Note: the PDK is modified. The flow below ran on IHP SG13G2 with a modified .lib file, in which the cells' delays, pin capacitances and power were randomly rescaled. The results are therefore not those of the original IHP SG13G2. The other PDK files (.lef, .gds, wire RC) are unchanged.

**config.mk**
```make
export PLATFORM = ihp-sg13g2
export DESIGN_NAME = lcd_tx_scheduler
export DESIGN_NICKNAME = d
export VERILOG_FILES = /design/src/rtl/lcd_tx_scheduler.sv
export SDC_FILE = /design/constraint.sdc
export NUM_CORES = 1
export LEC_CHECK = 0
export BUFFER_PORTS_ARGS = -buffer_cell sg13g2_buf_4
export CAP_MARGIN = 20
export CORE_MARGIN = 17
export CORE_UTILIZATION = 48
export CTS_CLUSTER_SIZE = 5
export DETAILED_ROUTE_END_ITERATION = 10
export LIB_FILES = /design/modified/sg13g2_stdcell_typ_1p20V_25C.lib
export PLACE_DENSITY = 0.77
export SETUP_SLACK_MARGIN = 0.3
export SYNTH_ARGS = -nofsm -noshare
export SYNTH_HDL_FRONTEND = slang
export SYNTH_SLANG_ARGS = --single-unit
```
**constraint.sdc**
```tcl
create_clock -name clk -period 1.5 [get_ports clk]
set_input_delay 0.15 -clock clk [delete_from_list [all_inputs] [get_ports clk]]
set_output_delay 0.15 -clock clk [all_outputs]
set_load 0.01 [all_outputs]
```
**src/rtl/lcd_tx_scheduler.sv**
```systemverilog
// rtl/lcd_tx_scheduler.sv - replays the LCD init list, then arbitrates command/data bytes and tracks the cursor
module lcd_tx_scheduler #(
  parameter int INIT_LEN = 6,
  parameter int COLS     = 84,
  parameter int ROWS     = 6
) (
  input  logic       clk,
  input  logic       reset,
  input  logic       cmd_req,
  input  logic [7:0] cmd_byte,
  output logic       cmd_ack,
  input  logic       dat_req,
  input  logic [7:0] dat_byte,
  output logic       dat_ack,
  output logic       tx_start,
  output logic [7:0] tx_byte,
  output logic       tx_dc,
  input  logic       tx_busy,
  input  logic       tx_done,
  output logic       init_done,
  output logic [6:0] col,
  output logic [2:0] row,
  output logic       frame_end
);

  localparam int IW = (INIT_LEN > 1) ? $clog2(INIT_LEN) : 1;

  typedef enum logic [1:0] {INIT_ISSUE, INIT_WAIT, IDLE, WAIT} state_t;

  state_t        state;
  logic [IW-1:0] idx;

  function automatic logic [7:0] init_rom(input logic [IW-1:0] i);
    case (i)
      IW'(0):  init_rom = 8'h21;
      IW'(1):  init_rom = 8'hB0;
      IW'(2):  init_rom = 8'h04;
      IW'(3):  init_rom = 8'h14;
      IW'(4):  init_rom = 8'h20;
      IW'(5):  init_rom = 8'h0C;
      default: init_rom = 8'h00;
    endcase
  endfunction

  always_ff @(posedge clk or posedge reset) begin
    if (reset) begin
      state     <= INIT_ISSUE;
      idx       <= '0;
      tx_start  <= 1'b0;
      tx_byte   <= 8'h00;
      tx_dc     <= 1'b0;
      cmd_ack   <= 1'b0;
      dat_ack   <= 1'b0;
      init_done <= 1'b0;
      col       <= 7'd0;
      row       <= 3'd0;
      frame_end <= 1'b0;
    end else begin
      tx_start  <= 1'b0;
      cmd_ack   <= 1'b0;
      dat_ack   <= 1'b0;
      frame_end <= 1'b0;
      case (state)
        INIT_ISSUE: begin
          if (!tx_busy) begin
            tx_start <= 1'b1;
            tx_byte  <= init_rom(idx);
            tx_dc    <= 1'b0;
            state    <= INIT_WAIT;
          end
        end
        INIT_WAIT: begin
          if (tx_done) begin
            idx <= idx + 1'b1;
            if (idx == IW'(INIT_LEN - 1)) begin
              init_done <= 1'b1;
              state     <= IDLE;
            end else begin
              state <= INIT_ISSUE;
            end
          end
        end
        IDLE: begin
          // Command requester has fixed priority over the data requester.
          if (!tx_busy && cmd_req) begin
            tx_start <= 1'b1;
            tx_byte  <= cmd_byte;
            tx_dc    <= 1'b0;
            cmd_ack  <= 1'b1;
            state    <= WAIT;
          end else if (!tx_busy && dat_req) begin
            tx_start <= 1'b1;
            tx_byte  <= dat_byte;
            tx_dc    <= 1'b1;
            dat_ack  <= 1'b1;
            state    <= WAIT;
          end
        end
        WAIT: begin
          if (tx_done) begin
            state <= IDLE;
            if (tx_dc) begin
              if (col == 7'(COLS - 1)) begin
                col <= 7'd0;
                if (row == 3'(ROWS - 1)) begin
                  row       <= 3'd0;
                  frame_end <= 1'b1;
                end else begin
                  row <= row + 3'd1;
                end
              end else begin
                col <= col + 7'd1;
              end
            end else begin
              // Set-X (1xxxxxxx) and set-Y (01000yyy) commands move the cursor when in range.
              if (tx_byte[7] && (tx_byte[6:0] < 7'(COLS)))
                col <= tx_byte[6:0];
              if ((tx_byte[7:3] == 5'b01000) && (tx_byte[2:0] < 3'(ROWS)))
                row <= tx_byte[2:0];
            end
          end
        end
        default: state <= INIT_ISSUE;
      endcase
    end
  end

endmodule

```
**ihp-sg13g2_excerpts/config.mk**
```make
# Excerpt of ihp-sg13g2/config.mk
# A value set with ?= is a default, which the design's own settings replace.
export DONT_USE_CELLS += \
sg13g2_lgcp_1 \
sg13g2_sighold \
sg13g2_slgcp_1 \
sg13g2_dfrbp_2
export IO_PLACER_V ?= Metal2
export IO_PLACER_H ?= Metal3
export MIN_ROUTING_LAYER    ?= Metal2
export MAX_ROUTING_LAYER    ?= Metal5
```
**ihp-sg13g2_excerpts/tech.lef**
```lef
# Excerpt of ihp-sg13g2/lef/sg13g2_tech.lef
LAYER Metal1
  TYPE ROUTING ;
  DIRECTION HORIZONTAL ;
  PITCH 0.42 ;
  WIDTH 0.16 ;
END Metal1
LAYER Metal2
  TYPE ROUTING ;
  DIRECTION VERTICAL ;
  PITCH 0.48 ;
  WIDTH 0.20 ;
END Metal2
LAYER Metal3
  TYPE ROUTING ;
  DIRECTION HORIZONTAL ;
  PITCH 0.42 ;
  WIDTH 0.20 ;
END Metal3
LAYER Metal4
  TYPE ROUTING ;
  DIRECTION VERTICAL ;
  PITCH 0.48 ;
  WIDTH 0.20 ;
END Metal4
LAYER Metal5
  TYPE ROUTING ;
  DIRECTION HORIZONTAL ;
  PITCH 0.42 ;
  WIDTH 0.20 ;
END Metal5
# Excerpt of ihp-sg13g2/lef/sg13g2_stdcell.lef
SITE CoreSite
  CLASS CORE ;
  SIZE 0.48 BY 3.78 ;
END CoreSite
```
**ihp-sg13g2_excerpts/setRC.tcl**
```tcl
# Excerpt of ihp-sg13g2/setRC.tcl
# kohm/um and pF/um, for estimates until the routed wires are extracted.
set_layer_rc -layer Metal2 -resistance 2.53519E-03 -capacitance 1.69121E-04
set_layer_rc -layer Metal3 -resistance 1.54329E-03 -capacitance 1.82832E-04
set_layer_rc -layer Metal4 -resistance 6.31424E-04 -capacitance 1.66454E-04
set_layer_rc -layer Metal5 -resistance 6.84051E-04 -capacitance 8.57431E-05
set_wire_rc -signal -resistance 2.07259E-03 -capacitance 1.73072E-04
set_wire_rc -clock -resistance 2.48603E-03 -capacitance 1.44812E-04
```
**ihp-sg13g2_excerpts/modified/cells.lib**
```liberty
/* modified .lib (not the original values) */
/* Excerpt of the modified library that the flow read. Cells: for some kinds of gate, the type with
   the most total area after synthesis (run 1). Some cells of the worst setup path after synthesis
   (run 1) are included. Some of that path's arcs have their delay table, with only the index points
   near the path's slews and loads. Where several tables fit an arc's edges, the slowest sets its
   delay; tables that set no delay on this path are left out. Further tables are examples, with
   their first few index points only. Other cells, attributes and tables are omitted. */
/* /design/modified/sg13g2_stdcell_typ_1p20V_25C.lib (modified) */
library (sg13g2_stdcell_typ_1p20V_25C) {
  delay_model : table_lookup;
  capacitive_load_unit (1,pf);
  leakage_power_unit : "1pW";
  time_unit : "1ns";
  voltage_unit : "1V";
  nom_voltage : 1.2;
  power_lut_template (POWER_7x7ds1) {
    variable_1 : input_transition_time;
    variable_2 : total_output_net_capacitance;
  }
  lu_table_template (TIMING_DELAY_7x7ds1) {
    variable_1 : input_net_transition;
    variable_2 : total_output_net_capacitance;
  }
  power_lut_template (passive_POWER_7x1ds1) {
    variable_1 : input_transition_time;
  }
  cell (sg13g2_a22oi_1) {
    area : 10.8486;
    cell_leakage_power : 173.581;
    pin (Y) {
      direction : "output";
      function : "!((A1*A2)+(B1*B2))";
      max_capacitance : 0.3;
      timing () {
        related_pin : "B1";
        timing_sense : negative_unate;
        timing_type : combinational;
        when : "(A1 * !A2)";
        cell_fall (TIMING_DELAY_7x7ds1) {
          index_1 ("0.174, 0.3294");
          index_2 ("0.001, 0.0234");
          values ( \
            "0.0872096, 0.217464", \
            "0.110109, 0.273353" \
          );
        }
      }
    }
    pin (A1) {
      direction : "input";
      capacitance : 0.00285532;
      rise_capacitance : 0.00283412;
      fall_capacitance : 0.00287652;
    }
    pin (A2) {
      direction : "input";
      capacitance : 0.00284803;
      rise_capacitance : 0.0028953;
      fall_capacitance : 0.00280078;
    }
    pin (B1) {
      direction : "input";
      capacitance : 0.00279484;
      rise_capacitance : 0.00292105;
      fall_capacitance : 0.00266864;
    }
    pin (B2) {
      direction : "input";
      capacitance : 0.00277416;
      rise_capacitance : 0.00283249;
      fall_capacitance : 0.00271584;
    }
  }
  cell (sg13g2_and2_1) {
    area : 9.072;
    cell_leakage_power : 192.654;
    pin (X) {
      direction : "output";
      function : "(A*B)";
      max_capacitance : 0.3;
      timing () {
        related_pin : "A";
        timing_sense : positive_unate;
        timing_type : combinational;
        cell_rise (TIMING_DELAY_7x7ds1) {
          index_1 ("0.0186, 0.0966, 0.174");
          index_2 ("0.001, 0.0234");
          values ( \
            "0.0961314, 0.195869", \
            "0.142806, 0.243955", \
            "0.173436, 0.275783" \
          );
        }
      }
    }
    pin (A) {
      direction : "input";
      capacitance : 0.00251713;
      rise_capacitance : 0.00251893;
      fall_capacitance : 0.00251533;
    }
    pin (B) {
      direction : "input";
      capacitance : 0.00251076;
      rise_capacitance : 0.0025636;
      fall_capacitance : 0.00245791;
    }
  }
  cell (sg13g2_buf_1) {
    area : 7.2576;
    cell_leakage_power : 112.523;
    pin (X) {
      direction : "output";
      function : "A";
      max_capacitance : 0.3;
      timing () {
        related_pin : "A";
        timing_sense : positive_unate;
        timing_type : combinational;
        cell_rise (TIMING_DELAY_7x7ds1) {
          index_1 ("0.0186, 0.0966, 0.174");
          index_2 ("0.001, 0.0234");
          values ( \
            "0.0700783, 0.162594", \
            "0.116994, 0.210411", \
            "0.146341, 0.240798" \
          );
        }
      }
    }
    pin (A) {
      direction : "input";
      capacitance : 0.00199178;
      rise_capacitance : 0.0020176;
      fall_capacitance : 0.00196596;
    }
  }
  cell (sg13g2_dfrbpq_1) {
    area : 48.9888;
    cell_leakage_power : 816.826;
    pin (Q) {
      direction : "output";
      function : "IQ";
      max_capacitance : 0.3;
      timing () {
        related_pin : "CLK";
        timing_sense : non_unate;
        timing_type : rising_edge;
        cell_fall (TIMING_DELAY_7x7ds1) {
          index_1 ("0.0186, 0.0966");
          index_2 ("0.001, 0.0234, 0.039, 0.0648");
          values ( \
            "0.240685, 0.326224, 0.38022, 0.46934", \
            "0.299355, 0.385091, 0.439301, 0.528374" \
          );
        }
      }
    }
    pin (CLK) {
      direction : "input";
      capacitance : 0.00290816;
      rise_capacitance : 0.00311782;
      fall_capacitance : 0.00266357;
      internal_power () {
        rise_power (passive_POWER_7x1ds1) {
          index_1 ("0.0186, 0.0966, 0.174");
          values ( \
            "0.00563387, 0.00543685, 0.00545032" \
          );
        }
      }
    }
    pin (D) {
      direction : "input";
      capacitance : 0.0014906;
      rise_capacitance : 0.00148001;
      fall_capacitance : 0.00150121;
    }
    pin (RESET_B) {
      direction : "input";
      capacitance : 0.00534099;
      rise_capacitance : 0.00535142;
      fall_capacitance : 0.0053323;
    }
    ff (IQ,IQN) {
      clear : "RESET_B'";
      clocked_on : "CLK";
      next_state : "D";
    }
  }
  cell (sg13g2_inv_1) {
    area : 5.4432;
    cell_leakage_power : 84.4243;
    pin (Y) {
      direction : "output";
      function : "!(A)";
      max_capacitance : 0.3;
      timing () {
        related_pin : "A";
        timing_sense : negative_unate;
        timing_type : combinational;
        cell_rise (TIMING_DELAY_7x7ds1) {
          index_1 ("0.0186, 0.0966");
          index_2 ("0.001, 0.0234, 0.039");
          values ( \
            "0.0372221, 0.153663, 0.231928", \
            "0.0720985, 0.230556, 0.311939" \
          );
        }
      }
    }
    pin (A) {
      direction : "input";
      capacitance : 0.00312552;
      rise_capacitance : 0.00318193;
      fall_capacitance : 0.00306912;
    }
  }
  cell (sg13g2_mux2_1) {
    area : 18.144;
    cell_leakage_power : 219.242;
    pin (X) {
      direction : "output";
      function : "(!S*A0)+(S*A1)";
      max_capacitance : 0.3;
      timing () {
        related_pin : "A0";
        timing_sense : positive_unate;
        timing_type : combinational;
        cell_rise (TIMING_DELAY_7x7ds1) {
          index_1 ("0.0186, 0.0966, 0.174");
          index_2 ("0.001, 0.0234");
          values ( \
            "0.104979, 0.198819", \
            "0.152169, 0.246451", \
            "0.184282, 0.27975" \
          );
        }
      }
      internal_power () {
        related_pin : "S";
        rise_power (POWER_7x7ds1) {
          index_1 ("0.0186, 0.0966, 0.174");
          index_2 ("0.001, 0.0234");
          values ( \
            "0.00771525, 0.00803876", \
            "0.00763762, 0.00794472", \
            "0.0076111, 0.00785802" \
          );
        }
      }
    }
    pin (A0) {
      direction : "input";
      capacitance : 0.00264152;
      rise_capacitance : 0.00268186;
      fall_capacitance : 0.00260118;
    }
    pin (A1) {
      direction : "input";
      capacitance : 0.00274038;
      rise_capacitance : 0.00278056;
      fall_capacitance : 0.0027002;
    }
    pin (S) {
      direction : "input";
      capacitance : 0.00479779;
      rise_capacitance : 0.00484176;
      fall_capacitance : 0.00475383;
    }
  }
  cell (sg13g2_nand2_1) {
    area : 7.2576;
    cell_leakage_power : 111.306;
    pin (Y) {
      direction : "output";
      function : "!(A*B)";
      max_capacitance : 0.3;
      internal_power () {
        related_pin : "B";
        rise_power (POWER_7x7ds1) {
          index_1 ("0.0186, 0.0966");
          index_2 ("0.001, 0.0234, 0.039");
          values ( \
            "0.00178388, 0.0019188, 0.00189623", \
            "0.00164437, 0.00179431, 0.00179907" \
          );
        }
      }
    }
    pin (A) {
      direction : "input";
      capacitance : 0.0026262;
      rise_capacitance : 0.00266415;
      fall_capacitance : 0.00258824;
    }
    pin (B) {
      direction : "input";
      capacitance : 0.00271009;
      rise_capacitance : 0.00281739;
      fall_capacitance : 0.00260278;
    }
  }
  cell (sg13g2_nand2b_2) {
    area : 14.5152;
    pin (Y) {
      direction : "output";
      function : "!(!A_N*B)";
      max_capacitance : 0.6;
      timing () {
        related_pin : "A_N";
        timing_sense : positive_unate;
        timing_type : combinational;
        cell_fall (TIMING_DELAY_7x7ds1) {
          index_1 ("0.0186, 0.0966, 0.174");
          index_2 ("0.001, 0.0468");
          values ( \
            "0.0960035, 0.214586", \
            "0.139521, 0.258359", \
            "0.169334, 0.289635" \
          );
        }
      }
    }
    pin (A_N) {
      direction : "input";
      capacitance : 0.00200171;
      rise_capacitance : 0.0020312;
      fall_capacitance : 0.00197222;
    }
    pin (B) {
      direction : "input";
      capacitance : 0.00511025;
      rise_capacitance : 0.00519463;
      fall_capacitance : 0.00502588;
    }
  }
  cell (sg13g2_nand4_1) {
    area : 10.8864;
    pin (Y) {
      direction : "output";
      function : "!(A*B*C*D)";
      max_capacitance : 0.3;
      timing () {
        related_pin : "B";
        timing_sense : negative_unate;
        timing_type : combinational;
        cell_rise (TIMING_DELAY_7x7ds1) {
          index_1 ("0.0186, 0.0966");
          index_2 ("0.001, 0.0234");
          values ( \
            "0.0356175, 0.107909", \
            "0.0682712, 0.157516" \
          );
        }
      }
    }
    pin (A) {
      direction : "input";
      capacitance : 0.00261264;
      rise_capacitance : 0.00264125;
      fall_capacitance : 0.00258402;
    }
    pin (B) {
      direction : "input";
      capacitance : 0.00273941;
      rise_capacitance : 0.00282735;
      fall_capacitance : 0.00265146;
    }
    pin (C) {
      direction : "input";
      capacitance : 0.00275645;
      rise_capacitance : 0.00285596;
      fall_capacitance : 0.00265695;
    }
    pin (D) {
      direction : "input";
      capacitance : 0.0027294;
      rise_capacitance : 0.00284036;
      fall_capacitance : 0.00261845;
    }
  }
  cell (sg13g2_nor2_1) {
    area : 7.2576;
    cell_leakage_power : 97.8497;
    pin (Y) {
      direction : "output";
      function : "!(A+B)";
      max_capacitance : 0.3;
    }
    pin (A) {
      direction : "input";
      capacitance : 0.00294946;
      rise_capacitance : 0.00292181;
      fall_capacitance : 0.0029771;
    }
    pin (B) {
      direction : "input";
      capacitance : 0.00283149;
      rise_capacitance : 0.00290299;
      fall_capacitance : 0.00275998;
    }
  }
  cell (sg13g2_nor4_2) {
    area : 21.7728;
    pin (Y) {
      direction : "output";
      function : "!(A+B+C+D)";
      max_capacitance : 0.6;
      timing () {
        related_pin : "B";
        timing_sense : negative_unate;
        timing_type : combinational;
        cell_rise (TIMING_DELAY_7x7ds1) {
          index_1 ("0.0186, 0.0966, 0.174");
          index_2 ("0.001, 0.0468");
          values ( \
            "0.162795, 0.58325", \
            "0.201611, 0.624099", \
            "0.226875, 0.656587" \
          );
        }
      }
    }
    pin (A) {
      direction : "input";
      capacitance : 0.00558611;
      rise_capacitance : 0.00552158;
      fall_capacitance : 0.00565064;
    }
    pin (B) {
      direction : "input";
      capacitance : 0.00554565;
      rise_capacitance : 0.00552882;
      fall_capacitance : 0.00556246;
    }
    pin (C) {
      direction : "input";
      capacitance : 0.0055019;
      rise_capacitance : 0.00552915;
      fall_capacitance : 0.00547465;
    }
    pin (D) {
      direction : "input";
      capacitance : 0.00536795;
      rise_capacitance : 0.00554712;
      fall_capacitance : 0.00518878;
    }
  }
  cell (sg13g2_o21ai_1) {
    area : 9.072;
    cell_leakage_power : 158.3;
    pin (Y) {
      direction : "output";
      function : "!((A1+A2)*B1)";
      max_capacitance : 0.3;
      timing () {
        related_pin : "A1";
        timing_sense : negative_unate;
        timing_type : combinational;
        cell_rise (TIMING_DELAY_7x7ds1) {
          index_1 ("0.0186, 0.0966, 0.174");
          index_2 ("0.001, 0.0234");
          values ( \
            "0.0782046, 0.261644", \
            "0.111558, 0.299557", \
            "0.133244, 0.332005" \
          );
        }
      }
    }
    pin (A1) {
      direction : "input";
      capacitance : 0.00313554;
      rise_capacitance : 0.00322169;
      fall_capacitance : 0.0030494;
    }
    pin (A2) {
      direction : "input";
      capacitance : 0.00310676;
      rise_capacitance : 0.00328061;
      fall_capacitance : 0.0029329;
    }
    pin (B1) {
      direction : "input";
      capacitance : 0.00298496;
      rise_capacitance : 0.00306865;
      fall_capacitance : 0.00290127;
    }
  }
  cell (sg13g2_or2_1) {
    area : 9.072;
    cell_leakage_power : 193.024;
    pin (X) {
      direction : "output";
      function : "(A+B)";
      max_capacitance : 0.3;
    }
    pin (A) {
      direction : "input";
      capacitance : 0.00278969;
      rise_capacitance : 0.00277901;
      fall_capacitance : 0.00280035;
    }
    pin (B) {
      direction : "input";
      capacitance : 0.00259575;
      rise_capacitance : 0.00265432;
      fall_capacitance : 0.00253716;
    }
  }
  cell (sg13g2_or4_1) {
    area : 14.5152;
    pin (X) {
      direction : "output";
      function : "(A+B+C+D)";
      max_capacitance : 0.3;
      timing () {
        related_pin : "C";
        timing_sense : positive_unate;
        timing_type : combinational;
        cell_fall (TIMING_DELAY_7x7ds1) {
          index_1 ("0.0966, 0.174, 0.3294");
          index_2 ("0.001, 0.0234");
          values ( \
            "0.35495, 0.516415", \
            "0.394477, 0.557522", \
            "0.457372, 0.625931" \
          );
        }
      }
    }
    pin (A) {
      direction : "input";
      capacitance : 0.00292427;
      rise_capacitance : 0.00293915;
      fall_capacitance : 0.00290939;
    }
    pin (B) {
      direction : "input";
      capacitance : 0.00282178;
      rise_capacitance : 0.00286144;
      fall_capacitance : 0.00278213;
    }
    pin (C) {
      direction : "input";
      capacitance : 0.00278476;
      rise_capacitance : 0.00284237;
      fall_capacitance : 0.00272716;
    }
    pin (D) {
      direction : "input";
      capacitance : 0.00269199;
      rise_capacitance : 0.00280982;
      fall_capacitance : 0.00257415;
    }
  }
  cell (sg13g2_xor2_1) {
    area : 14.5152;
    cell_leakage_power : 347.456;
    pin (X) {
      direction : "output";
      function : "(A^B)";
      max_capacitance : 0.3;
      timing () {
        related_pin : "A";
        timing_sense : non_unate;
        timing_type : combinational;
        cell_rise (TIMING_DELAY_7x7ds1) {
          index_1 ("0.0186, 0.0966");
          index_2 ("0.001, 0.0234, 0.039");
          values ( \
            "0.0833912, 0.270747, 0.399067", \
            "0.124022, 0.317749, 0.446486" \
          );
        }
      }
    }
    pin (A) {
      direction : "input";
      capacitance : 0.00517074;
      rise_capacitance : 0.00523229;
      fall_capacitance : 0.00510919;
    }
    pin (B) {
      direction : "input";
      capacitance : 0.00462205;
      rise_capacitance : 0.00469509;
      fall_capacitance : 0.00454901;
    }
  }
}
```
Results with the modified .lib:
* Word-level counts from Yosys, hierarchy flattened *
Index checks and enable logic that the tools add are counted.

storage, ports and cells
  bits in registers = 29
  word-level logic and storage cells = 84
  output and inout port bits = 24
  input port bits = 22

cells by class
  muxes and demuxes = 36
  add/sub/neg operators = 3
  reductions and logical operators = 16
  eq/ne operators = 16
  $lt $le $gt $ge = 2

operator list
  kind                                           number
  case mux 8 bit (6 select lines)                1
  two-way mux 8 bit                              3
  two-way mux 7 bit                              3
  case mux 8 bit (2 select lines)                1
  two-way mux 1 bit                              15
  two-way mux 2 bit                              6
  two-way mux 3 bit                              4
  == test 3 bit, second input constant           3
  AND reduction 3 bit                            3
  case mux 2 bit (4 select lines)                1
  AND reduction 4 bit                            2
  adder 7 x 1 -> 7 bit, second input constant    1
  == test 7 bit, second input constant           1
  < comparator 7 bit, second input constant      1
  adder 3 x 1 -> 3 bit, second input constant    2
  == test 3 x 2 -> 1 bit, second input constant  2
  inequality test 2 bit, second input constant   3
  nonzero test 2 bit                             3
  == test 5 x 4 -> 1 bit, second input constant  1
  == test 2 bit, second input constant           2
  logical AND 1 bit                              4
  case mux 1 bit (2 select lines)                2
  == test 3 x 1 -> 1 bit, second input constant  1
  zero test 3 bit                                1
  7 further kinds                                7

* Longest topological paths before layout *
Gate-level depths: netlist (run 1).

  depth after elaboration = 6
  gate-level depth with buffers = 7
  mapped depth without buffers = 5

* Worst setup path after synthesis (run 1) *
No wires, ideal clock.

  kind = register to register
  start = reg col[3]
  end = reg row[0]
  buffers on the path = 0
  setup slack = -126 ps
  setup time = 195 ps
  data arrival time = 1432 ps
  required time = 1305 ps
  clock period less this slack = 1626 ps
  stages on the path, launching flop included = 6
  path through = dfrbpq_1 nand2b_2 nor4_2 a22oi_1 or4_1 nand4_1

between the ends
  word-level cells in the longest chain between the ends = 3

ends and longest elaborated chain
  element                                   RTL line  text
  start: declaration                        21        output logic [6:0] col,
  start signal: assignment                  112       col <= col + 7'd1;
  start signal: assignment                  117       col <= tx_byte[6:0];
  == test 7 bit                             103       if (col == 7'(COLS - 1)) begin
  inequality test 2 x 1 -> 1 bit (no line)  n/a
  AND reduction 4 bit (no line)             n/a
  end signal: assignment                    109       row <= row + 3'd1;
  end signal: assignment                    119       row <= tx_byte[2:0];
  end: declaration                          22        output logic [2:0] row,

No other way between the ends.
A chain may end at the register's enable or synchronous reset.

* Worst setup path after layout (run 1) *
Ends and elaborated chain as after synthesis.

* The excerpt's cells in the synthesized netlist (run 1) *
instances and area
  cell                           number  total area (µm²)
  dfrbpq_1                       29      1420.7
  mux2_1                         8       145.2
  nand2_1                        15      108.9
  a22oi_1                        10      108.5
  nor2_1                         12      87.1
  and2_1                         8       72.6
  o21ai_1                        8       72.6
  inv_1                          10      54.4
  nand4_1                        5       54.4
  buf_1                          4       29.0
  xor2_1                         2       29.0
  nor4_2                         1       21.8
  or2_1                          2       18.1
  nand2b_2                       1       14.5
  or4_1                          1       14.5
  types not in the excerpt (16)  63      680.4
  all cells                      179     2931.7

* Cell delays on the worst setup path before layout (run 1) *
No wires, ideal clock.

start of the path
  kind = register to register
  clock arrival at the launching flip-flop = 0.0000 ns

arc by arc
  cell      arc     edges       input slew (ns)  fanout  output load (pF)  cell delay (ns)
  dfrbpq_1  CLK->Q  rise->fall  0.0000           8       0.0284            0.3294
  nand2b_2  A_N->Y  fall->fall  0.1459           3       0.0113            0.1854
  nor4_2    B->Y    fall->rise  0.0833           4       0.0112            0.2889
  a22oi_1   B1->Y   rise->fall  0.2495           5       0.0132            0.1780
  or4_1     C->X    fall->fall  0.1373           1       0.0026            0.3877
  nand4_1   B->Y    fall->rise  0.0775           1       0.0015            0.0621

end of the path
  data arrival time = 1.4315 ns
  required time = 1.3051 ns
  setup slack = -0.1264 ns

Results with the modified .lib:
==> results of run 1 <==
==> power by group <==
part / internal (W) / switching, W / total, W
Combinational: 0.000412 / 0.000419 / 0.000832
Clock: 0.000203 / 0.000195 / 0.000398
Sequential: 0.000652 / 0.0000844 / 0.000737
==> registers in the layout (all words and copies together), names as in the netlist, 2 cells and up <==
name	flops
state	2
tx_byte	8
idx	3
row	3
col	7
==> worst max-delay path, delay by kind of cell, from the launching register on <==
kind            cells  cell delay (ns)
compound gates      1             0.19
flops               1             0.30
simple gates        4             0.86
==> metrics by stage <==
stage	setup WS, ns	util, %	hold slack (ns)	TNS (ns)
after global routing	-0.136	75.8	0.0199	-1.19
after CTS	0.0280	73.3	0.0547	0
after floorplan	-0.0176	-	0.275	-0.0239
final	-0.0285	75.8	0.0525	-0.0829
after global placement	0.0234	66.0	0.400	0
after detailed placement	-0.0209	66.0	0.410	-0.0541
==> cells in the final DEF, fill, tap and decap left out, drive strengths merged, types with 3 or more instances in the layout <==
cell type / Yosys / layout
buf: 7 / 112
dfrbpq: 29 / 29
nand2: 15 / 15
inv: 10 / 13
nor2: 12 / 12
nand3: 10 / 10
a22oi: 10 / 10
nand2b: 10 / 10
mux2: 8 / 8
o21ai: 8 / 8
and2: 8 / 8
a221oi: 7 / 7
a21oi: 7 / 7
nor2b: 6 / 6
nand4: 5 / 5
a21o: 5 / 5
and3: 5 / 5
nor3: 4 / 4
nor4: 3 / 3
==> area by class of cell <==
| cell class | instances | area [µm²] |
|---|---|---|
| fill | 259 | 1420 |
| inverter | 10 | 70.8 |
| clock buffer | 12 | 152 |
| clock inverter | 3 | 16.3 |
| multi-input combinational | 133 | 1510 |
| sequential | 29 | 1440 |
| timing repair buffer | 100 | 1260 |
==> final timing paths <==
path / endpoint / slack [ns] / depth (start not counted)
worst min register to register: init_done$_DFFE_PP0P_ / 0.43 / 1
worst max-delay path: row[0]$_DFFE_PP0P_ / -0.03 / 5
max in group asynchronous: tx_byte[6]$_DFFE_PP0P_ / 0.86 / 3
worst max register to register: row[0]$_DFFE_PP0P_ / -0.03 / 5
min in group asynchronous: tx_byte[1]$_DFFE_PP0P_ / 0.29 / 2
worst min-delay path: tx_byte[1]$_DFFE_PP0P_ / 0.05 / 3
==> routing by layer <==
metal,up-vias,global-route usage (%),part of all wire (%)
Metal5,-,0,0.11
Metal4,2,0.499,5.6
Metal3,82,11.7,39
Metal2,822,21.6,55
Metal1,879,-,-
==> what timing repair did <==
action / CTS / global route
endpoints found under the setup margin: 29 / 37
setup buffers: 12 / 5
pin swaps: 17 / 10
hold buffers: 0 / 0
endpoints found under the hold margin: 0 / 0
gates resized for setup: 29 / 26
==> logic make-up after synthesis <==
family | after synthesis | share of synthesized area [%]
and+or+nand+nor | 85 | 27.4
muxes | 8 | 4.95
buffers and inverters | 17 | 3.78
xor gates and xnor gates | 3 | 1.49
DFF | 29 | 48.5
AOI/OAI and AO/OA | 37 | 14.0
==> out/results.md, run 1 <==
## Detailed routing
* **iteration-0 DRC count of the detailed router** 121
* **average routed wire per standard cell** 25.0 µm
* **drt drc** 0
* **Metal2 layer wirelength in the final routing** 3.95 mm
* **via count** 1,785
* **detailed-routed wire length on Metal4** 399 µm
* **aggregate routed wire length** 7.16 mm
* **number of detailed-routing iterations run before antenna repair** 4
* **DR vias/cell** 6.22
* **residual antenna-violating net count after detailed routing** 0
* **DR WL Metal3** 2.81 mm

## Worst hold path
* **class of the tightest hold or removal check** input pin to flop
* **hold path start** dat_byte[1]

## Logic synthesis
* **Mapped Avg Cell Area** 16.4 µm²
* **most numerous cell types in the synthesized netlist** sg13g2_dfrbpq_1, sg13g2_nand2_1, sg13g2_nor2_1
* **Gate Count Post-Synth** 179
* **cell type contributing the most total cell area after synthesis** sg13g2_dfrbpq_1
* **syn nets** 201
* **number of distinct library cell variants in the gate-level netlist after synthesis** 31
* **share of the synthesized area in the top cell type** 48.5%
* **most common cell in the netlist** sg13g2_dfrbpq_1
* **synthesized cell area** 0.00293 mm²
* **sequential share of the synthesized area** 48.5%
* **main flop type after synthesis** sg13g2_dfrbpq_1
* **number of synthesis warnings** 1
* **synthesis-stage register bit count** 29
* **Synth area leaders** sg13g2_dfrbpq_1, sg13g2_mux2_1, sg13g2_nand2_1

## Worst setup path
* **top fanout value on the critical path** 4
* **worst setup path start** col[3]$_DFFE_PP0P_
* **required time reported for the critical path endpoint** 1.63 ns
* **Crit Path Category** flop to flop
* **Worst setup EP type** flop
* **Crit Reg-Reg Startpoint** col[3]$_DFFE_PP0P_
* **largest incremental delay on the critical path** 0.37 ns
* **highest-delay cell along the critical path** sg13g2_or3_2
* **data arrival time of the critical path** 1.66 ns
* **cells along the critical path** nand2b_2, nor4_2, a22oi_1, or3_2, nand4_1
* **Setup crit start kind** flop

## GRT
* **wire length of the first global-routing pass** 11.1 mm
* **GR Util All Layers** 8.13%
* **gr ovfl total** 0
* **number of global-route vias before repair** 1,707
* **largest net degree at the start of global routing** 9
* **antenna violations before repair** 0

## Layout
* **number of inserted diodes** 0
* **proportion of layout cells with a drive suffix above 1** 44.6%
* **Post-Layout Inst Area** 0.00446 mm²
* **number of nets in the finished design** 305
* **area growth from synthesis to layout** 52.0%
* **number of cells in the finished layout apart from fillers** 287

## Timing
* **worst slew slack as a fraction of its limit** 88.9%
* **Finish-stage setup viols** 4
* **maximum clock frequency** 654 MHz
* **Tmin final** 1.53 ns
* **post-route setup slack** -0.0285 ns
* **setup clock skew after layout** 0.00538 ns
* **number of max-fanout violations in the final report** 0
* **slew of the pin with the lowest slew margin** 0.279 ns
* **Final Hold Fails** 0
* **setup repair after global routing missed its margin** true
* **Final Slew Violations** 0
* **post-route fraction of the period consumed by the critical path** 102%

## Clock network
* **Max Root-Sink Buffers** 2
* **clock transition time at the flip-flop clock pins of the worst setup and hold paths** 0.06 ns
* **number of CTS-inserted buffers** 9
* **root buffer cell** sg13g2_buf_4
* **CTS tree** built
* **total number of clock tree sinks** 29
* **source-to-sink clock delay at the later pin of the worst-skew pair** 0.32 ns
* **CTS H-tree lvls** 3

## Die
* **count of inserted tapcells** 0
* **count of pins on the block boundary** 46
* **core outline area** 0.00588 mm²
* **Starting Density** 49.9%
* **y dimension of the die** 112 µm
* **std cell rows** 20
* **Die X-Extent** 112 µm
* **die footprint** 0.0126 mm²

## Power
* **leakage power total** 168 nW
* **Pwr Density** 441 mW/mm²
* **Worst IR Drop VDD** 7.89 mV
* **total power of the final layout** 0.00197 W

## Placed design
* **placed cell area** 0.00388 mm²
* **Inst Count DP** 255
* **count of buffers inserted at the top-level ports** 45
* **final RePlAce weighted congestion** 0.554
* **half-perimeter wire length after detailed placement** 5.27 mm

## Outcome
* **violated checks** setup timing
* **outcome** complete, but fails checks

## Job
* **Max Cap Viol** 0

(Power assumes the default switching activity.)
==> inputs of run 2 (changes only) <==
- BUFFER_PORTS_ARGS: -buffer_cell sg13g2_buf_4 -> -buffer_cell sg13g2_buf_2
Results with the modified .lib:
==> out/results.md, run 2 (same netlist as run 1, synthesis figures left out) <==
## Placed design
* **Post-Place Worst Slack** -0.0489 ns, was -0.0209 ns
* **count of buffers inserted at the top-level ports** 45, unchanged
* **half-perimeter wire length after detailed placement** 5.15 mm, was 5.27 mm
* **final RePlAce weighted congestion** 0.542, was 0.554
* **Inst Count DP** 258, was 255

## Outcome
* **violated checks** setup timing, unchanged
* **outcome** complete, but fails checks, unchanged

## Worst setup path
* **cells along the critical path** buf_8, and3_2, nand4_1, nor3_2, a21oi_1, o21ai_1, was nand2b_2, nor4_2, a22oi_1, or3_2, nand4_1
* **Setup crit start kind** flop, unchanged
* **required time reported for the critical path endpoint** 1.62 ns, was 1.63 ns
* **largest incremental delay on the critical path** 0.32 ns, was 0.37 ns
* **Crit Path Category** flop to flop, unchanged
* **highest-delay cell along the critical path** sg13g2_dfrbpq_2, was sg13g2_or3_2
* **top fanout value on the critical path** 7, was 4
* **Worst setup EP type** flop, unchanged
* **data arrival time of the critical path** 1.68 ns, was 1.66 ns

## GRT
* **wire length of the first global-routing pass** 11.0 mm, was 11.1 mm
* **gr ovfl total** 0, unchanged
* **number of global-route vias before repair** 1,750, was 1,707
* **antenna violations before repair** 0, unchanged
* **GR Util All Layers** 8.02%, was 8.13%
* **largest net degree at the start of global routing** 9, unchanged

## Timing
* **post-route setup slack** -0.0628 ns, was -0.0285 ns
* **number of max-fanout violations in the final report** 0, unchanged
* **Final Slew Violations** 0, unchanged
* **setup repair after global routing missed its margin** true, unchanged
* **slew of the pin with the lowest slew margin** 0.386 ns, was 0.279 ns
* **Final Hold Fails** 0, unchanged
* **summed negative setup slack over all endpoints** -0.0757 ns, was -0.0829 ns
* **setup clock skew after layout** 0.00781 ns, was 0.00538 ns
* **post-route fraction of the period consumed by the critical path** 104%, was 102%
* **worst slew slack as a fraction of its limit** 84.6%, was 88.9%
* **maximum clock frequency** 640 MHz, was 654 MHz
* **Tmin final** 1.56 ns, was 1.53 ns
* **Finish-stage setup viols** 2, was 4

## Clock network
* **CTS tree** built, unchanged
* **root buffer cell** sg13g2_buf_4, unchanged
* **Max Root-Sink Buffers** 2, unchanged
* **source-to-sink clock delay at the later pin of the worst-skew pair** 0.32 ns, about the same
* **hold buffer count at cts** 0, unchanged
* **total number of clock tree sinks** 29, unchanged
* **CTS H-tree lvls** 3, unchanged
* **number of CTS-inserted buffers** 9, unchanged
* **clock transition time at the flip-flop clock pins of the worst setup and hold paths** 0.06 ns, about the same

## Power
* **Worst IR Drop VDD** 4.15 mV, was 7.89 mV
* **Internal Power** 0.00123 W, was 0.00127 W
* **leakage power total** 178 nW, was 168 nW
* **Sw Ratio** 36.3%, was 35.5%
* **Seq pwr share** 37.8%, was 37.5%
* **clock share of power** 20.9%, was 20.2%
* **proportion of power drawn by combinational gates** 41.3%, was 42.3%
* **net switching power of the design** 0.000703 W, was 0.000698 W
* **total power of the final layout** 0.00194 W, was 0.00197 W
* **Pwr Density** 451 mW/mm², was 441 mW/mm²

## Detailed routing
* **aggregate routed wire length** 7.24 mm, was 7.16 mm
* **average routed wire per standard cell** 24.7 µm, was 25.0 µm
* **DR vias/cell** 5.99, was 6.22
* **number of detailed-routing iterations run before antenna repair** 4, unchanged
* **via count** 1,756, was 1,785
* **drt drc** 0, unchanged
* **iteration-0 DRC count of the detailed router** 142, was 121
* **residual antenna-violating net count after detailed routing** 0, unchanged

## Die
* **count of inserted tapcells** 0, unchanged
* **y dimension of the die** 112 µm, unchanged
* **Starting Density** 49.9%, unchanged
* **count of pins on the block boundary** 46, unchanged
* **Die X-Extent** 112 µm, unchanged
* **core outline area** 0.00588 mm², unchanged
* **die footprint** 0.0126 mm², unchanged
* **std cell rows** 20, unchanged

## Layout
* **number of inserted diodes** 0, unchanged
* **largest reg by FF count** tx_byte, unchanged
* **commonest cells after routing, fill and taps aside** sg13g2_buf_2, sg13g2_buf_1, sg13g2_dfrbpq_1, was sg13g2_buf_4, sg13g2_buf_1, sg13g2_buf_2
* **number of flip-flops in the largest register** 8, unchanged
* **number of cells in the finished layout apart from fillers** 293, was 287
* **most common cell after layout, fill and taps aside** sg13g2_buf_2, was sg13g2_buf_4
* **largest registers** tx_byte (8), col (7), unchanged
* **area growth from synthesis to layout** 46.3%, was 52.0%
* **proportion of layout cells with a drive suffix above 1** 43.7%, was 44.6%
* **number of nets in the finished design** 310, was 305

## Worst hold path
* **class of the tightest hold or removal check** input pin to flop, unchanged

## Job
* **Max Cap Viol** 0, unchanged

## run 2: through the flow
step,util [%],hold WS (ns),cell area (µm²)
CTS,69.3,0.0830,4070
global route,73.0,0.0705,4290
global placement,62.3,0.397,3660
detailed placement,62.3,0.402,3660
floorplan,-,0.275,3020
finish,73.0,0.106,4290
## run 2: path summary, 6_finish.rpt
path                                       start                      to  slack (ns)  cells after the start
setup reg to reg              col[0]$_DFFE_PP0P_      col[6]$_DFFE_PP0P_       -0.06                      6
min in group asynchronous                  reset       cmd_ack$_DFF_PP0_        0.26                      2
setup / recovery              col[0]$_DFFE_PP0P_      col[6]$_DFFE_PP0P_       -0.06                      6
hold reg to reg            init_done$_DFFE_PP0P_   init_done$_DFFE_PP0P_        0.42                      1
hold / removal                       cmd_byte[1]  tx_byte[1]$_DFFE_PP0P_        0.11                      3
max in group asynchronous                  reset      col[1]$_DFFE_PP0P_        0.70                      3
## run 2: power by group through the flow
stage	Clock [W]	Combinational, W	Sequential (W)
floorplan	0	0.000286	0.000797
global placement	0	0.000648	0.000722
finish	0.000405	0.000799	0.000731
global route	0.000452	0.000891	0.000747
detailed placement	0	0.000664	0.000726
CTS	0.000412	0.000726	0.000723
## run 2: timing repair
action                     in CTS  in global routing
setup buffers                  12                  7
resized for setup              26                 31
setup endpoints to repair      26                 38
pin swaps                      16                  9
## run 2: cell type report
class                           instances  area, µm²
Timing Repair Buffer                  105       1100
Fill cell                             282       1590
Multi-Input combinational cell        133       1510
Sequential cell                        29       1440
Inverter                               10       63.5
Clock inverter                          3       16.3
Clock buffer                           13        160
## run 2: critical path, delay by kind of cell, from the launching register on
| kind | cells | cell delay, ns |
|---|---|---|
| compound gates | 2 | 0.20 |
| simple gates | 3 | 0.70 |
| buf+inv | 1 | 0.13 |
| flops | 1 | 0.32 |
## run 2: layer usage
metal | wire, µm | share of wire (%) | global-route usage, %
Metal3 | 2840 | 39 | 11.4
Metal2 | 4020 | 55 | 21.4
Metal4 | 384 | 5.3 | 0.614
Metal5 | 0 | 0 | 0
==> inputs of run 3 (changes only) <==
- SETUP_SLACK_MARGIN: 0.3 -> unset
Results with the modified .lib:
==> out/results.md, run 3 (same netlist as run 1, synthesis figures left out) <==
## Timing
* **Finish-stage setup viols** 2, unchanged
* **slew of the pin with the lowest slew margin** 0.313 ns, was 0.386 ns
* **number of max-fanout violations in the final report** 0, unchanged
* **setup clock skew after layout** 0.00777 ns, was 0.00781 ns
* **Final Hold Fails** 0, unchanged
* **Final Slew Violations** 0, unchanged
* **Tmin final** 1.53 ns, was 1.56 ns
* **setup repair after global routing missed its margin** true, unchanged
* **worst slew slack as a fraction of its limit** 87.5%, was 84.6%
* **worst hold slack** 0.0687 ns, was 0.106 ns
* **post-route fraction of the period consumed by the critical path** 102%, was 104%
* **maximum clock frequency** 652 MHz, was 640 MHz
* **post-route setup slack** -0.0331 ns, was -0.0628 ns

## Worst setup path
* **Worst setup EP type** flop, unchanged
* **highest-delay cell along the critical path** sg13g2_or3_2, was sg13g2_dfrbpq_2
* **data arrival time of the critical path** 1.67 ns, was 1.68 ns
* **Crit Path Category** flop to flop, unchanged
* **largest incremental delay on the critical path** 0.40 ns, was 0.32 ns
* **top fanout value on the critical path** 4, was 7
* **required time reported for the critical path endpoint** 1.64 ns, was 1.62 ns
* **cells along the critical path** nand2b_2, nor4_2, a22oi_1, or3_2, nand4_1, was buf_8, and3_2, nand4_1, nor3_2, a21oi_1, o21ai_1
* **Setup crit start kind** flop, unchanged

## Die
* **count of inserted tapcells** 0, unchanged
* **y dimension of the die** 112 µm, unchanged
* **std cell rows** 20, unchanged
* **Die X-Extent** 112 µm, unchanged
* **die footprint** 0.0126 mm², unchanged
* **count of pins on the block boundary** 46, unchanged
* **Starting Density** 49.9%, unchanged
* **core outline area** 0.00588 mm², unchanged

## Detailed routing
* **DR WL Metal3** 2.73 mm, was 2.84 mm
* **Metal2 layer wirelength in the final routing** 3.27 mm, was 4.02 mm
* **drt drc** 0, unchanged
* **iteration-0 DRC count of the detailed router** 67, was 142
* **DR vias/cell** 5.67, was 5.99
* **number of detailed-routing iterations run before antenna repair** 4, unchanged
* **detailed-routed wire length on Metal4** 163 µm, was 384 µm
* **average routed wire per standard cell** 21.8 µm, was 24.7 µm
* **residual antenna-violating net count after detailed routing** 0, unchanged
* **via count** 1,605, was 1,756
* **aggregate routed wire length** 6.16 mm, was 7.24 mm

## Layout
* **number of inserted diodes** 0, unchanged
* **number of cells in the finished layout apart from fillers** 283, was 293
* **fillcell total** 290, was 282
* **post-route core utilization** 67.0%, was 73.0%
* **proportion of layout cells with a drive suffix above 1** 32.2%, was 43.7%
* **largest registers** tx_byte (8), col (7), unchanged
* **number of nets in the finished design** 301, was 310
* **Post-Layout Inst Area** 0.00394 mm², was 0.00429 mm²
* **area growth from synthesis to layout** 34.3%, was 46.3%
* **number of flip-flops in the largest register** 8, unchanged
* **commonest cells after routing, fill and taps aside** sg13g2_buf_2, sg13g2_buf_1, sg13g2_dfrbpq_1, unchanged
* **largest reg by FF count** tx_byte, unchanged
* **most common cell after layout, fill and taps aside** sg13g2_buf_2, unchanged

## Placed design
* **Post-Place Worst Slack** 0.0213 ns, was -0.0489 ns
* **placed cell area** 0.00359 mm², was 0.00366 mm²
* **final RePlAce weighted congestion** 0.576, was 0.542
* **count of buffers inserted at the top-level ports** 45, unchanged
* **half-perimeter wire length after detailed placement** 4.84 mm, was 5.15 mm
* **Inst Count DP** 257, was 258

## GRT
* **wire length of the first global-routing pass** 10.1 mm, was 11.0 mm
* **GR Util All Layers** 7.31%, was 8.02%
* **antenna violations before repair** 0, unchanged
* **number of global-route vias before repair** 1,674, was 1,750
* **gr ovfl total** 0, unchanged
* **largest net degree at the start of global routing** 9, unchanged

## Clock network
* **clock transition time at the flip-flop clock pins of the worst setup and hold paths** 0.06 ns, about the same
* **number of CTS-inserted buffers** 9, unchanged
* **total number of clock tree sinks** 29, unchanged
* **CTS H-tree lvls** 3, unchanged
* **CTS tree** built, unchanged
* **root buffer cell** sg13g2_buf_4, unchanged
* **source-to-sink clock delay at the later pin of the worst-skew pair** 0.32 ns, about the same
* **Max Root-Sink Buffers** 2, unchanged

## Power
* **Pwr Density** 460 mW/mm², was 451 mW/mm²
* **Worst IR Drop VDD** 6.59 mV, was 4.15 mV
* **leakage power total** 203 nW, was 178 nW

## Outcome
* **outcome** complete, but fails checks, unchanged
* **violated checks** setup timing, unchanged

## Job
* **Max Cap Viol** 0, unchanged

## Worst hold path
* **class of the tightest hold or removal check** input pin to flop, unchanged

[run 3: cell types whose count changed in the layout (fill, tap and decap cells not counted), sizes merged]
cell  delta
buf     -10
[run 3: worst max-delay path, delay by kind of cell (launching register included)]
kind	cells	cell delay (ns)
compound gates	1	0.19
flops	1	0.30
simple gates	4	0.86
[run 3: per-layer routing]
metal | vias up | track usage [%] | part of all wire, %
Metal1 | 870 | - | -
Metal4 | 0 | 0.115 | 2.6
Metal3 | 39 | 11.7 | 44
Metal2 | 696 | 18.2 | 53
Metal5 | - | 0 | 0
[run 3: worst paths after layout]
kind / cells past startpoint / from / slack [ns] / endpoint
worst min-delay path: 3 / cmd_byte[1] / 0.07 / tx_byte[1]$_DFFE_PP0P_
worst max register to register: 5 / col[5]$_DFFE_PP0P_ / -0.03 / row[0]$_DFFE_PP0P_
min in group asynchronous: 2 / reset / 0.29 / tx_byte[6]$_DFFE_PP0P_
worst min register to register: 1 / init_done$_DFFE_PP0P_ / 0.42 / init_done$_DFFE_PP0P_
worst max-delay path: 5 / col[5]$_DFFE_PP0P_ / -0.03 / row[0]$_DFFE_PP0P_
max in group asynchronous: 3 / reset / 0.75 / tx_byte[5]$_DFFE_PP0P_
[run 3: cell type report]
class,instances,area [µm²],share of cell area (%)
clock buffers,12,152,3.87
clock inverters,3,16.3,0.415
repair buffers,96,826,21.0
inverters,10,56.2,1.43
flip-flops and latches,29,1440,36.5
multi-input cells,133,1450,36.8
[run 3: repair_timing]
item	CTS	global route
pin swaps	1	14
setup buffers	0	11
hold buffers	0	0
endpoints found under the setup margin	2	18
cloned	0	0
gates resized for setup	1	23
[run 3: per-stage QoR]
step           total power, W  setup TNS, ns
6_report              0.00181        -0.0519
4_1_cts               0.00176       -0.00321
3_3_place_gp          0.00134        -0.0111
5_1_grt               0.00197         -0.580
2_1_floorplan         0.00107        -0.0480
3_5_place_dp          0.00136              0
[run 3: where the power goes]
group          switching (W)  total (W)  internal [W]
logic               0.000383   0.000689      0.000305
registers          0.0000821   0.000732      0.000649
clock network       0.000187   0.000390      0.000203
